### src/rtl/adder_share_arbiter_pkg.sv
// Shared types and helpers for the shared-adder arbiter.
package adder_share_arbiter_pkg;

    // IDLE arbitrates round-robin; LOCKED keeps the grant with one requester
    // so its carry can chain into the next word.
    typedef enum logic {
        IDLE   = 1'b0,
        LOCKED = 1'b1
    } arb_state_t;

    // Ceiling log2, used to size requester indices.
    function automatic int clog2_f(input int n);
        int w;
        w = 0;
        for (int v = n - 1; v > 0; v = v >> 1) begin
            w++;
        end
        return w;
    endfunction

    // Low bit of requester idx's operand inside a flattened operand bus.
    function automatic int slice_lo(input int idx, input int width);
        return idx * width;
    endfunction

endpackage

### src/rtl/adder_slice.sv
// Combinational WIDTH-bit adder with carry-in and carry-out.
module adder_slice #(
    parameter int WIDTH = 4
) (
    input  logic [WIDTH-1:0] i_a,
    input  logic [WIDTH-1:0] i_b,
    input  logic             i_cin,
    output logic [WIDTH-1:0] o_sum,
    output logic             o_cout
);

    // One extra bit keeps the carry-out; no saturation.
    logic [WIDTH:0] w_full;

    assign w_full          = {1'b0, i_a} + {1'b0, i_b} + {{WIDTH{1'b0}}, i_cin};
    assign {o_cout, o_sum} = w_full;

endmodule

### src/rtl/adder_share_arbiter.sv
// Shares one adder among NUM_REQ requesters: round-robin grant, registered
// tagged result with backpressure, and per-requester lock for carry chaining.
module adder_share_arbiter
    import adder_share_arbiter_pkg::*;
#(
    parameter int WIDTH          = 4,
    parameter int NUM_REQ        = 4,
    parameter int ID_W           = clog2_f(NUM_REQ),
    parameter int USE_FULL_ADDER = 1
) (
    input  logic                     clk,
    input  logic                     rst,
    input  logic [NUM_REQ-1:0]       req,
    input  logic [NUM_REQ-1:0]       lock,
    input  logic [NUM_REQ*WIDTH-1:0] a_flat,
    input  logic [NUM_REQ*WIDTH-1:0] b_flat,
    input  logic [NUM_REQ-1:0]       cin,
    output logic [NUM_REQ-1:0]       gnt,
    output logic                     rsp_valid,
    input  logic                     rsp_ready,
    output logic [WIDTH-1:0]         rsp_sum,
    output logic                     rsp_cout,
    output logic [ID_W-1:0]          rsp_id
);

    // Arbitration state
    arb_state_t        r_state;
    arb_state_t        w_state_nxt;
    logic [ID_W-1:0]   r_ptr;
    logic [ID_W-1:0]   w_ptr_nxt;
    logic [ID_W-1:0]   r_lock_id;
    logic [ID_W-1:0]   w_lock_id_nxt;
    logic              r_carry;

    // Result register
    logic              r_valid;
    logic [WIDTH-1:0]  r_sum;
    logic              r_cout;
    logic [ID_W-1:0]   r_id;

    // Grant and datapath
    logic              w_issue_ok;
    logic [NUM_REQ-1:0] w_gnt;
    logic              w_any_gnt;
    logic [ID_W-1:0]   w_sel;
    logic [ID_W-1:0]   w_cand;
    logic [WIDTH-1:0]  w_a;
    logic [WIDTH-1:0]  w_b;
    logic              w_cin_sel;
    logic              w_cin_eff;
    logic [WIDTH-1:0]  w_sum;
    logic              w_cout;

    // Successor of a requester index, wrapping at NUM_REQ.
    function automatic logic [ID_W-1:0] next_idx(input logic [ID_W-1:0] x);
        return ID_W'((int'(x) + 1) % NUM_REQ);
    endfunction

    // A new result may be issued when the register is empty or being drained.
    assign w_issue_ok = !r_valid || rsp_ready;
    assign w_any_gnt  = |w_gnt;

    // Grant selection: lock owner only while LOCKED, else first request from the pointer.
    always_comb begin
        // NOTE: every signal gets a default before any branch so no latch is inferred.
        w_gnt  = '0;
        w_sel  = '0;
        w_cand = '0;
        if (!rst && w_issue_ok) begin
            if (r_state == LOCKED) begin
                if (req[r_lock_id]) begin
                    w_gnt[r_lock_id] = 1'b1;
                    w_sel            = r_lock_id;
                end
            end else begin
                // Scan farthest offset first so the nearest request from the pointer wins.
                for (int k = NUM_REQ - 1; k >= 0; k--) begin
                    w_cand = ID_W'((int'(r_ptr) + k) % NUM_REQ);
                    if (req[w_cand]) begin
                        w_sel = w_cand;
                    end
                end
                if (|req) begin
                    w_gnt[w_sel] = 1'b1;
                end
            end
        end
    end

    // Steer the granted requester's operands and carry-in to the shared adder.
    always_comb begin
        w_a       = '0;
        w_b       = '0;
        w_cin_sel = 1'b0;
        for (int i = 0; i < NUM_REQ; i++) begin
            if (w_sel == ID_W'(i)) begin
                w_a       = a_flat[slice_lo(i, WIDTH) +: WIDTH];
                w_b       = b_flat[slice_lo(i, WIDTH) +: WIDTH];
                w_cin_sel = cin[i];
            end
        end
        if (USE_FULL_ADDER != 0) begin
            w_cin_eff = (r_state == LOCKED) ? r_carry : w_cin_sel;
        end else begin
            w_cin_eff = 1'b0;
        end
    end

    adder_slice #(
        .WIDTH (WIDTH)
    ) u_adder_slice (
        .i_a    (w_a),
        .i_b    (w_b),
        .i_cin  (w_cin_eff),
        .o_sum  (w_sum),
        .o_cout (w_cout)
    );

    // Next-state logic: enter/leave LOCKED on accepted words, advance pointer only on unlocked grants.
    always_comb begin
        w_state_nxt   = r_state;
        w_ptr_nxt     = r_ptr;
        w_lock_id_nxt = r_lock_id;
        if (w_any_gnt) begin
            case (r_state)
                IDLE: begin
                    if (lock[w_sel]) begin
                        w_state_nxt   = LOCKED;
                        w_lock_id_nxt = w_sel;
                    end else begin
                        w_ptr_nxt = next_idx(w_sel);
                    end
                end
                LOCKED: begin
                    if (!lock[r_lock_id]) begin
                        w_state_nxt = IDLE;
                        w_ptr_nxt   = next_idx(r_lock_id);
                    end
                end
                default: w_state_nxt = IDLE;
            endcase
        end
    end

    // State, pointer and lock owner registers.
    always_ff @(posedge clk) begin
        // NOTE: sequential state uses non-blocking assignments so all registers update together.
        if (rst) begin
            r_state   <= IDLE;
            r_ptr     <= '0;
            r_lock_id <= '0;
        end else begin
            r_state   <= w_state_nxt;
            r_ptr     <= w_ptr_nxt;
            r_lock_id <= w_lock_id_nxt;
        end
    end

    // Result register and chained carry: load on grant, clear valid when drained with nothing new.
    always_ff @(posedge clk) begin
        if (rst) begin
            r_valid <= 1'b0;
            r_sum   <= '0;
            r_cout  <= 1'b0;
            r_id    <= '0;
            r_carry <= 1'b0;
        end else if (w_any_gnt) begin
            r_valid <= 1'b1;
            r_sum   <= w_sum;
            r_cout  <= w_cout;
            r_id    <= w_sel;
            r_carry <= w_cout;
        end else if (rsp_ready) begin
            r_valid <= 1'b0;
        end
    end

    assign gnt       = w_gnt;
    assign rsp_valid = r_valid;
    assign rsp_sum   = r_sum;
    assign rsp_cout  = r_cout;
    assign rsp_id    = r_id;

endmodule
### config.mk
export PLATFORM = ihp-sg13g2
export DESIGN_NAME = adder_share_arbiter
export DESIGN_NICKNAME = d
export VERILOG_FILES = /design/src/rtl/adder_share_arbiter_pkg.sv /design/src/rtl/adder_slice.sv /design/src/rtl/adder_share_arbiter.sv
export SDC_FILE = /design/constraint.sdc
export NUM_CORES = 1
export LEC_CHECK = 0
export BUFFER_PORTS_ARGS = -buffer_cell sg13g2_buf_4
export CORE_UTILIZATION = 51
export DETAILED_ROUTE_END_ITERATION = 10
export PLACE_DENSITY = 0.79
export SLEW_MARGIN = 0
export SYNTH_ARGS = -nofsm -noshare
export SYNTH_HDL_FRONTEND = slang
export SYNTH_HIERARCHICAL = 1
export SYNTH_SLANG_ARGS = --single-unit
### constraint.sdc
create_clock -name clk -period 2.75 [get_ports clk]
set_clock_uncertainty 0.1 [all_clocks]
set_input_delay 0.1375 -clock clk [delete_from_list [all_inputs] [get_ports clk]]
set_output_delay 0.1375 -clock clk [all_outputs]
set_load 0.01 [all_outputs]
# Word level (Yosys, flattened, before mapping)
# Cells that the tools add are included.
dict set report classes {
  eq_ne 5
  n_bitwise 1
  n_addsub 7
  n_lt_le_gt_ge 9
  muxes 52
  multipliers 0
  div_mod_pow 0
  n_reduce_logical 12
  n_shift 0
}
# operator count
set op_table {}
lappend op_table {{4-bit 2-to-1 mux} 12}
lappend op_table {{2-bit 2-to-1 mux} 11}
lappend op_table {{2-bit by 3-bit less-than comparator with 1-bit output (second input constant)} 7}
lappend op_table {{1-bit 2-to-1 mux} 18}
lappend op_table {{1-bit binary-select mux with 2-bit select} 7}
lappend op_table {{4-bit OR reduction} 2}
lappend op_table {{2-bit by 1-bit adder with 2-bit output (second input constant)} 3}
lappend op_table {{3-bit AND reduction} 2}
lappend op_table {{4-bit by 4-bit adder with 5-bit output} 1}
lappend op_table {{5-bit by 1-bit adder with 5-bit output} 1}
lappend op_table {{2-bit adder (second input constant)} 2}
lappend op_table {{1-bit demux with 2-bit select} 2}
lappend op_table {{2-bit equality test (second input constant)} 2}
lappend op_table {{2-bit by 1-bit >= comparator with 1-bit output (second input constant)} 2}
lappend op_table {{2-bit inequality test (second input constant)} 2}
lappend op_table {{2-bit one-hot mux with 2 select lines} 1}
lappend op_table {{1-bit logical AND} 3}
lappend op_table {{2-bit by 1-bit equality test with 1-bit output (second input constant)} 1}
lappend op_table {{1-bit logical NOT} 2}
lappend op_table {{2-bit logical NOT} 1}
lappend op_table {{1-bit one-hot mux with 2 select lines} 1}
lappend op_table {{2-bit nonzero test} 1}
lappend op_table {{1-bit logical OR} 1}
lappend op_table {{1-bit inverter} 1}
dict set report word_totals {
  latch_bits 0
  register_bits 13
  n_memories 0
  in_bits 47
  mem_bits_ro 0
  ram_bits 0
}

# Longest topological paths before layout
# Gate-level depths: netlist of run 1.
dict set report logic_depth {
  ltp_word 18
  ltp_mapped 14
  depth_no_buf 12
}

# Modules after synthesis
# The synthesis of run 1 kept the hierarchy.
# module n_inst seq_area_each_um2 area_per_inst_um2 cells_each
set by_module_without_submodules {}
lappend by_module_without_submodules {adder_share_arbiter 1 636.9 2095.6 129}
lappend by_module_without_submodules {adder_slice 1 0.0 243.1 21}

# Worst setup path after synthesis of run 1
# No wires, ideal clock.
dict set report synth_timing {
  kind {flip-flop to flip-flop}
  startpoint {register r_lock_id[0]}
  endpoint {register r_sum[3] (netlist: rsp_sum[3])}
  stages_incl_launch_ff 15
  setup_ns 0.126
  path_buffers 3
  t_arrival_ns 1.750
  setup_slack_ns 0.773
  path_cell_list {dfrbpq_1 > buf_8 > mux2_2 > mux2_1 > nand4_1 > nand2_2 > buf_8 > buf_1 > mux4_1 > nor2_2 > nor3_2 > o21ai_1 > xnor2_1 > nand2_1 > a21oi_1}
}
dict set report synth_via {
  elab_chain_len 12
}
# item line
set synth_rtl {}
lappend synth_rtl {{start: declaration} adder_share_arbiter.sv:31} ;# logic [ID_W-1:0] r_lock_id;
lappend synth_rtl {{start signal: assignment} adder_share_arbiter.sv:155} ;# r_lock_id <= w_lock_id_nxt;
lappend synth_rtl {{1-bit binary-select mux with 2-bit select} adder_share_arbiter.sv:71} ;# if (req[r_lock_id]) begin
lappend synth_rtl {{1-bit 2-to-1 mux (implied by the code)} adder_share_arbiter.sv:71}
lappend synth_rtl {{2-bit 2-to-1 mux (*)} adder_share_arbiter.sv:71}
lappend synth_rtl {{2-bit 2-to-1 mux (*)} adder_share_arbiter.sv:70} ;# if (r_state == LOCKED) begin
lappend synth_rtl {{2-bit 2-to-1 mux (*)} adder_share_arbiter.sv:69} ;# if (!rst && w_issue_ok) begin
lappend synth_rtl {{2-bit logical NOT} adder_share_arbiter.sv:96} ;# if (w_sel == ID_W'(i)) begin
lappend synth_rtl {{4-bit 2-to-1 mux (3 in series)} adder_share_arbiter.sv:96}
lappend synth_rtl {{4-bit 2-to-1 mux (*)} adder_share_arbiter.sv:96}
lappend synth_rtl {{net w_a[0]} adder_share_arbiter.sv:47} ;# logic [WIDTH-1:0] w_a;
lappend synth_rtl {{4-bit by 4-bit adder with 5-bit output (*)} adder_slice.sv:15} ;# assign w_full = {1'b0, i_a} + {1'b0, i_b} + {{WIDTH{1'b0}}, i_cin};
lappend synth_rtl {{5-bit by 1-bit adder with 5-bit output (*)} adder_slice.sv:15}
lappend synth_rtl {{net w_sum[3]} adder_share_arbiter.sv:51} ;# logic [WIDTH-1:0] w_sum;
lappend synth_rtl {{end signal: assignment} adder_share_arbiter.sv:169} ;# r_sum <= w_sum;
lappend synth_rtl {{end: declaration} adder_share_arbiter.sv:37} ;# logic [WIDTH-1:0] r_sum;
# The timed path passes the listed nets; every way through them passes the cells marked *. The select of a mux whose other input is x is not followed.
# A chain may end at the register's enable or synchronous reset.

# Final worst setup path of run 1
# Same ends and word-level chain as after synthesis.

==> results of run 1 <==
==> logic make-up after synthesis <==
group,count (synthesis),share of synthesized area [%]
flops,13,27.2
xor+xnor,9,5.59
mux,16,21.9
simple gates,59,22.8
compound gates,35,15.1
other cells,1,0.310
buf+inv,17,7.06
==> final timing paths <==
| path | startpoint | to | slack, ps | cells after the start |
|---|---|---|---|---|
| max | r_lock_id[0] | rsp_sum[3] | 410 | 12 |
| min | rsp_ready | rsp_valid | 100 | 3 |
| max reg2reg | r_lock_id[0] | rsp_sum[3] | 410 | 12 |
| min reg2reg | rsp_sum[3] | rsp_sum[3] | 210 | 2 |
==> routing by layer <==
metal | up-vias | part of all wire, % | global-route usage [%]
Metal1 | 688 | - | -
Metal2 | 567 | 52 | 18.9
Metal3 | 16 | 46 | 12.4
Metal4 | 0 | 1.8 | 0.278
Metal5 | - | 0 | 0
==> final cells by class <==
type,count,area (um2)
Timing Repair Buffer,64,885
Multi-Input combinational cell,119,1530
Fill cell,200,1100
Clock buffer,3,27.2
Sequential cell,13,637
Clock inverter,1,5.44
Inverter,8,43.5
Tie cell,13,94.3
==> sequential cells by signal, summed over array words and instances, names as in the netlist <==
register	cells
r_lock_id	2
r_ptr	2
rsp_id	2
rsp_cout	1
rsp_sum	4
r_state	1
rsp_valid	1
==> power groups by stage <==
stage | combinational, mW | sequential [mW] | clock (mW)
2_1_floorplan | 0.451 | 0.390 | 0
3_3_place_gp | 0.579 | 0.396 | 0
3_5_place_dp | 0.593 | 0.400 | 0
4_1_cts | 0.595 | 0.393 | 0.0672
5_1_grt | 0.646 | 0.399 | 0.0736
6_report | 0.597 | 0.392 | 0.0644
==> critical path: stages, from the launching register on <==
cell      delay [ps]
dfrbpq_1         320
mux2_2           180
mux2_1           100
nand4_1          250
nand2_2          200
buf_1            220
mux4_1           300
a22oi_1          100
inv_1             40
o21ai_1          140
xnor2_1          120
nand2_1           60
a21oi_1           70
==> cells in the final DEF, fill, tap and decap left out, types with 3 or more instances in the layout <==
cell / n
nor2_1: 7
a221oi_1: 3
nor2b_1: 3
tiehi: 13
mux4_1: 11
buf_1: 6
nand2_1: 14
o21ai_1: 10
buf_2: 3
xor2_1: 3
dfrbpq_1: 13
inv_1: 9
buf_4: 58
nor3_1: 8
nand3_1: 4
xnor2_1: 6
a21oi_1: 17
mux2_1: 4
nand2b_1: 8
==> through the flow <==
stage | hold slack, ps | cells | worst slack [ps]
after global placement | 186 | 217 | 581
after detailed placement | 190 | 217 | 460
after CTS | 94.0 | 221 | 424
final | 101 | 221 | 407
after floorplan | 172 | 162 | 773
after global routing | 94.8 | 221 | 215
==> flow_metrics.py, run 1 <==
metrics = {
    "power": {
        "cellPowerDensity_nw_per_um2": 327,
        "p_sw_mw": 0.361,
        "seqPwrFrac_pct": 37.2,
        "p_int_mw": 0.692,
        "swShare_pct": 34.3,
        "p_total_mw": 1.05,
        "p_leak_nw": 92.4,
        "pwr-share-clk_pct": 6.1,
        "power_frac_comb_pct": 56.7,
        "vdd_drop_max_mv": 3.20,
    },
    "timing": {
        "slew_headroom_pct": 87.5,
        "setup_tns_ps": 0,
        "drv_fanout": 0,
        "finalSetupViolations": 0,
        "tightest_slew_ps": 313,
        "post-route-period-util_pct": 85.2,
        "layout_min_cycle_time_ps": 2340,
        "rsz0062_at_grt": "false",
        "hold_violations": 0,
        "max_freq_ghz": 0.427,
        "slew_viol_final": 0,
    },
    "synth": {
        "synth_top_cell_by_area": "dfrbpq_1",
        "ys_types": 32,
        "yosysSeqAreaShare_pct": 27.2,
        "synth_common_cells": "17 x a21oi_1, 14 x nand2_1, 13 x dfrbpq_1",
        "ys_top_cells_by_area": "dfrbpq_1 27%, mux4_1 18%, a21oi_1 6.6%",
        "syn_area_per_cell_um2": 15.6,
        "synthCells": 150,
        "syn_area_um2": 2340,
        "synth_warnings": 4,
        "synthFlopType": "dfrbpq_1",
        "synth_top_area_share_pct": 27.2,
        "synth.most_common_cell": "a21oi_1",
        "ys_seq_elements": 13,
    },
    "clock_tree": {
        "cts_buffers": 3,
        "clk_pin_slew_ps": 90,
        "clk_latency_ps": 180,
        "cts-resized-gates": 0,
        "clk_path_buf_depth": 2,
        "cts_root_buf": "buf_2",
        "cts.htree.levels": 1,
        "clock_sinks": 13,
        "tritoncts": "built",
        "cts_hold_buf": 0,
        "postCtsSetupRepairBufs": 0,
    },
    "final_layout": {
        "drive_gt1_share_pct": 30.8,
        "nNetsFinal": 269,
        "finalInstanceArea_um2": 3220,
        "n_antenna_cell": 0,
        "finish.utilization_pct": 74.6,
        "syn2layout_area_growth_pct": 37.8,
    },
    "floorplan": {
        "tap_cells": 0,
        "die_x_um": 103,
        "coreArea_um2": 4320,
        "die_area_um2": 10600,
        "die_h_um": 103,
        "initial_core_util_pct": 54.2,
        "pin_count": 59,
        "rows": 17,
    },
    "drt": {
        "vias": 1271,
        "wirelength_um": 5740,
        "antenna_left": 0,
        "drt_iter0_drc": 83,
        "drc_errors": 0,
        "wl_metal2_um": 2980,
        "via_per_inst": 5.75,
        "routed-wl-metal3_um": 2660,
        "wl_metal4_um": 101,
        "wire_per_inst_um": 26.0,
        "drt_pre_antenna_iters": 4,
    },
    "placed_design": {
        "placed_area_um2": 3190,
        "io_buffers": 58,
        "place_hpwl_um": 4990,
        "gp_congestion": 0.590,
    },
    "critical_path": {
        "worst_ep_arrival_time_ps": 2290,
        "required_ps": 2700,
        "start_kind": "flip-flop",
        "worstSetupPathType": "reg -> reg",
        "crit_fanout": 8,
        "end_kind": "flip-flop",
    },
    "grt": {
        "grt_pass1_wl_um": 8940,
        "antenna_found_initial": 0,
        "grt_overflow": 0,
        "grt_start_max_net_pins": 9,
        "grt_pass1_vias": 1386,
        "track_usage_pct": 7.68,
    },
    "hold_path": {
        "hp-class": "in -> reg",
    },
    "status": {
        "status": "completed",
    },
    "flow_run": {
        "cap_violations": 0,
    },
}
(Power assumes the default switching activity.)
==> run 2: changes to the inputs <==
==> constraint.sdc (replaced) <==
create_clock -name clk -period 2.75 [get_ports clk]
set_clock_uncertainty 0.1 [all_clocks]
set_input_delay 0.55 -clock clk [delete_from_list [all_inputs] [get_ports clk]]
set_output_delay 0.55 -clock clk [all_outputs]
set_load 0.01 [all_outputs]
==> flow_metrics.py, run 2 (synthesis results as in run 1) <==
metrics = {
    "critical_path": {
        "timing.rr.start": "r_lock_id[0]",
        "worstSetupPathType": "in -> out",
        "startpoint": "rst",
        "worst_ep_arrival_time_ps": 1830,
        "end_kind": "output pin",
        "endpoint": "gnt[3]",
        "rr_worst_depth": 12,
        "crit_fanout": 7,
        "r2r_slack_ps": 490,
        "start_kind": "input port",
        "required_ps": 2100,
        "r2r_end": "rsp_sum[3]",
    },
    "drt": {
        "topRoutingLayerUsed": "Metal4",
        "wire_per_inst_um": 25.2,
        "routed-wl-metal3_um": 2560,
        "wl_metal4_um": 138,
        "drt_pre_antenna_iters": 4,
        "vias": 1326,
        "antenna_left": 0,
        "wl_metal2_um": 2920,
        "via_per_inst": 5.95,
        "wirelength_um": 5620,
        "drt_iter0_drc": 82,
        "drc_errors": 0,
    },
    "final_layout": {
        "layout_commonest_cell": "buf_4",
        "nNetsFinal": 271,
        "mostFrequentLayoutCells": "58 x buf_4, 17 x a21oi_1, 14 x nand2_1, 13 x dfrbpq_1, 13 x tiehi",
        "n_antenna_cell": 0,
        "seqCellArea_um2": 637,
        "multiInputGateArea_um2": 1530,
        "drive_gt1_share_pct": 30.9,
        "finish.utilization_pct": 75.0,
        "largest_register_ffs": 4,
        "syn2layout_area_growth_pct": 38.5,
        "fill_cells": 207,
    },
    "floorplan": {
        "tap_cells": 0,
        "initial_core_util_pct": 54.2,
        "coreArea_um2": 4320,
        "pin_count": 59,
        "rows": 17,
        "die_h_um": 103,
        "die_x_um": 103,
        "die_area_um2": 10600,
    },
    "timing": {
        "finalSetupViolations": 0,
        "slew_viol_final": 0,
        "rsz0062_at_grt": "false",
        "setup_tns_ps": 0,
        "slew_headroom_pct": 88.3,
        "layout_min_cycle_time_ps": 2480,
        "post-route-period-util_pct": 90.3,
        "drv_fanout": 0,
        "max_freq_ghz": 0.403,
        "tightest_slew_ps": 294,
        "hold_violations": 0,
    },
    "grt": {
        "grt_overflow": 0,
        "antenna_found_initial": 0,
        "grt_start_max_net_pins": 9,
        "grt_pass1_wl_um": 9020,
        "track_usage_pct": 7.65,
        "grt_pass1_vias": 1429,
    },
    "clock_tree": {
        "clk_pin_slew_ps": 70,
        "cts-resized-gates": 0,
        "cts.htree.levels": 1,
        "clk_path_buf_depth": 2,
        "cts_buffers": 3,
        "clk_latency_ps": 170,
        "cts_hold_buf": 0,
        "clock_sinks": 13,
        "cts_root_buf": "buf_2",
        "tritoncts": "built",
        "postCtsSetupRepairBufs": 0,
    },
    "hold_path": {
        "hp-class": "reg -> reg",
    },
    "power": {
        "cellPowerDensity_nw_per_um2": 325,
        "vdd_drop_max_mv": 2.90,
        "p_leak_nw": 91.1,
    },
    "placed_design": {
        "gp_congestion": 0.600,
        "place_hpwl_um": 4900,
        "io_buffers": 58,
    },
    "flow_run": {
        "cap_violations": 0,
    },
    "status": {
        "status": "completed",
    },
}
run 2: cell types whose count changed in the layout (fill, tap and decap cells not counted):
cell / delta
buf_2: +1
buf_1: +1
run 2: worst min path at each step:
stage | startpoint | endpoint | slack (ps) | cells after the start
finish | rsp_sum[3] | rsp_sum[3] | 210 | 2
global route | rsp_sum[3] | rsp_sum[3] | 240 | 2
CTS | rsp_sum[0] | rsp_sum[0] | 210 | 2
detailed placement | rsp_sum[0] | rsp_sum[0] | 190 | 2
global placement | rsp_sum[3] | rsp_sum[3] | 190 | 2
floorplan | rsp_sum[2] | rsp_sum[2] | 200 | 2
run 2: area by class of cell:
type	instances	share of cell area [%]
clock buffers	3	0.840
clock inverters	1	0.168
inverters	8	1.34
multi-input cells	119	47.2
flip-flops and latches	13	19.7
tie cells	13	2.91
repair buffers	66	27.8
run 2: stage by stage:
step           power (mW)  cells  area (um2)  hold slack [ps]  setup slack (ps)
2_1_floorplan       0.842    162        2430              198               445
3_3_place_gp        0.980    219        3210              186               302
3_5_place_dp        0.997    219        3210              190               210
4_1_cts              1.05    223        3240              210               279
5_1_grt              1.12    223        3240              235               160
6_report             1.05    223        3240              208               268
run 2: where the power goes:
part	internal (mW)	switching, mW
sequential	0.353	0.0434
clock	0.0230	0.0359
combinational	0.319	0.279
run 2: worst max-delay path, cell delays in order:
cell and delay [ps]:
buf_4 60, buf_1 120, nor2_1 110, nand4_1 280, nand2_2 220, buf_2 180, buf_1 120, and2_1 100
buf_4 90
run 2: metal layers:
layer | track usage, % | vias to the layer above
Metal3 | 11.7 | 27
Metal2 | 20.0 | 602
Metal5 | 0 | -
Metal1 | - | 697
Metal4 | 0 | 0
==> run 3: changes to the inputs <==
REMOVE_ABC_BUFFERS = 1   (was unset)
==> flow_metrics.py, run 3 (synthesis results as in run 1) <==
metrics = {
    "clock_tree": {
        "cts.htree.levels": 1,
        "clk_pin_slew_ps": 80,
        "cts_buffers": 3,
        "clock_sinks": 13,
        "tritoncts": "built",
        "cts-resized-gates": 0,
        "clk_latency_ps": 170,
        "clk_path_buf_depth": 2,
        "postCtsSetupRepairBufs": 0,
        "cts_root_buf": "buf_2",
        "cts_hold_buf": 0,
    },
    "final_layout": {
        "drive_gt1_share_pct": 30.4,
        "layout_commonest_cell": "buf_4",
        "largest_register_ffs": 4,
        "n_antenna_cell": 0,
        "mostFrequentLayoutCells": "58 x buf_4, 17 x a21oi_1, 14 x nand2_1, 13 x dfrbpq_1, 13 x tiehi",
        "fill_cells": 194,
        "finalInstanceArea_um2": 3240,
        "nNetsFinal": 272,
        "syn2layout_area_growth_pct": 38.7,
    },
    "critical_path": {
        "end_kind": "output pin",
        "start_kind": "input port",
        "required_ps": 2100,
        "r2r_end": "rsp_sum[3]",
        "crit_fanout": 6,
        "r2r_slack_ps": 480,
        "endpoint": "gnt[1]",
        "worst_ep_arrival_time_ps": 1790,
        "startpoint": "req[2]",
        "timing.rr.start": "r_lock_id[0]",
        "worstSetupPathType": "in -> out",
        "rr_worst_depth": 12,
    },
    "drt": {
        "antenna_left": 0,
        "drt_iter0_drc": 155,
        "via_per_inst": 5.88,
        "wire_per_inst_um": 25.2,
        "vias": 1316,
        "wirelength_um": 5650,
        "drc_errors": 0,
        "drt_pre_antenna_iters": 4,
    },
    "grt": {
        "antenna_found_initial": 0,
        "grt_overflow": 0,
        "track_usage_pct": 7.83,
        "grt_start_max_net_pins": 9,
        "grt_pass1_vias": 1426,
        "grt_pass1_wl_um": 9390,
    },
    "timing": {
        "rsz0062_at_grt": "false",
        "layout_min_cycle_time_ps": 2440,
        "setup_tns_ps": 0,
        "tightest_slew_ps": 347,
        "post-route-period-util_pct": 88.8,
        "drv_fanout": 0,
        "max_freq_ghz": 0.409,
        "slew_viol_final": 0,
        "finalSetupViolations": 0,
        "slew_headroom_pct": 86.2,
        "hold_violations": 0,
    },
    "floorplan": {
        "die_x_um": 103,
        "rows": 17,
        "coreArea_um2": 4320,
        "initial_core_util_pct": 54.2,
        "pin_count": 59,
        "die_h_um": 103,
        "tap_cells": 0,
        "die_area_um2": 10600,
    },
    "placed_design": {
        "placed_area_um2": 3210,
        "place_hpwl_um": 4930,
        "io_buffers": 58,
        "gp_congestion": 0.584,
    },
    "power": {
        "vdd_drop_max_mv": 2.44,
        "cellPowerDensity_nw_per_um2": 325,
        "p_leak_nw": 93.5,
    },
    "flow_run": {
        "cap_violations": 0,
    },
    "status": {
        "status": "completed",
    },
    "hold_path": {
        "hp-class": "reg -> reg",
        "whs_path_depth": 2,
    },
}
-- run 3: stage by stage --
stage          total power, mW  util (%)  hold WS, ps  setup WS (ps)  cells
4_1_cts                   1.06      75.1          222            303    224
2_1_floorplan            0.792         -          192            490    153
6_report                  1.06      75.1          220            307    224
5_1_grt                   1.13      75.1          242            243    224
3_3_place_gp             0.985      74.4          190            276    220
3_5_place_dp             0.994      74.4          198            224    220
-- run 3: how the worst min path moves through the flow --
stage / start / to / slack (ps)
after floorplan: rsp_sum[0] / rsp_sum[0] / 190
final: rsp_sum[3] / rsp_sum[3] / 220
after global routing: rsp_sum[0] / rsp_sum[0] / 240
after CTS: rsp_sum[0] / rsp_sum[0] / 220
after detailed placement: rsp_sum[0] / rsp_sum[0] / 200
after global placement: rsp_sum[1] / rsp_sum[1] / 190
-- run 3: layout make-up --
cell class / count / area [um2] / share of cell area (%)
clock buffers: 3 / 27.2 / 0.839
clock inverters: 1 / 5.44 / 0.168
tie cells: 13 / 94.3 / 2.91
inverters: 8 / 43.5 / 1.34
repair buffers: 67 / 907 / 28.0
multi-input cells: 119 / 1530 / 47.1
flip-flops and latches: 13 / 637 / 19.6
-- run 3: critical path, stage by stage --
cell      delay [ps]
buf_4             70
nor2b_1           70
a221oi_1         240
or3_1            180
a21o_1           280
buf_1            190
and2_1           110
buf_4             90
-- run 3: where the power goes --
group          internal (mW)  switching, mW  total, mW
clock network         0.0231         0.0395     0.0626
registers              0.352         0.0395      0.392
logic                  0.319          0.282      0.601
total                  0.695          0.361       1.06
-- run 3: metal layers --
metal | vias up | track usage, % | routed length (um)
Metal1 | 696 | - | -
Metal2 | 588 | 19.8 | 2750
Metal3 | 32 | 12.1 | 2690
Metal4 | 0 | 0.510 | 210
Metal5 | - | 0 | 0
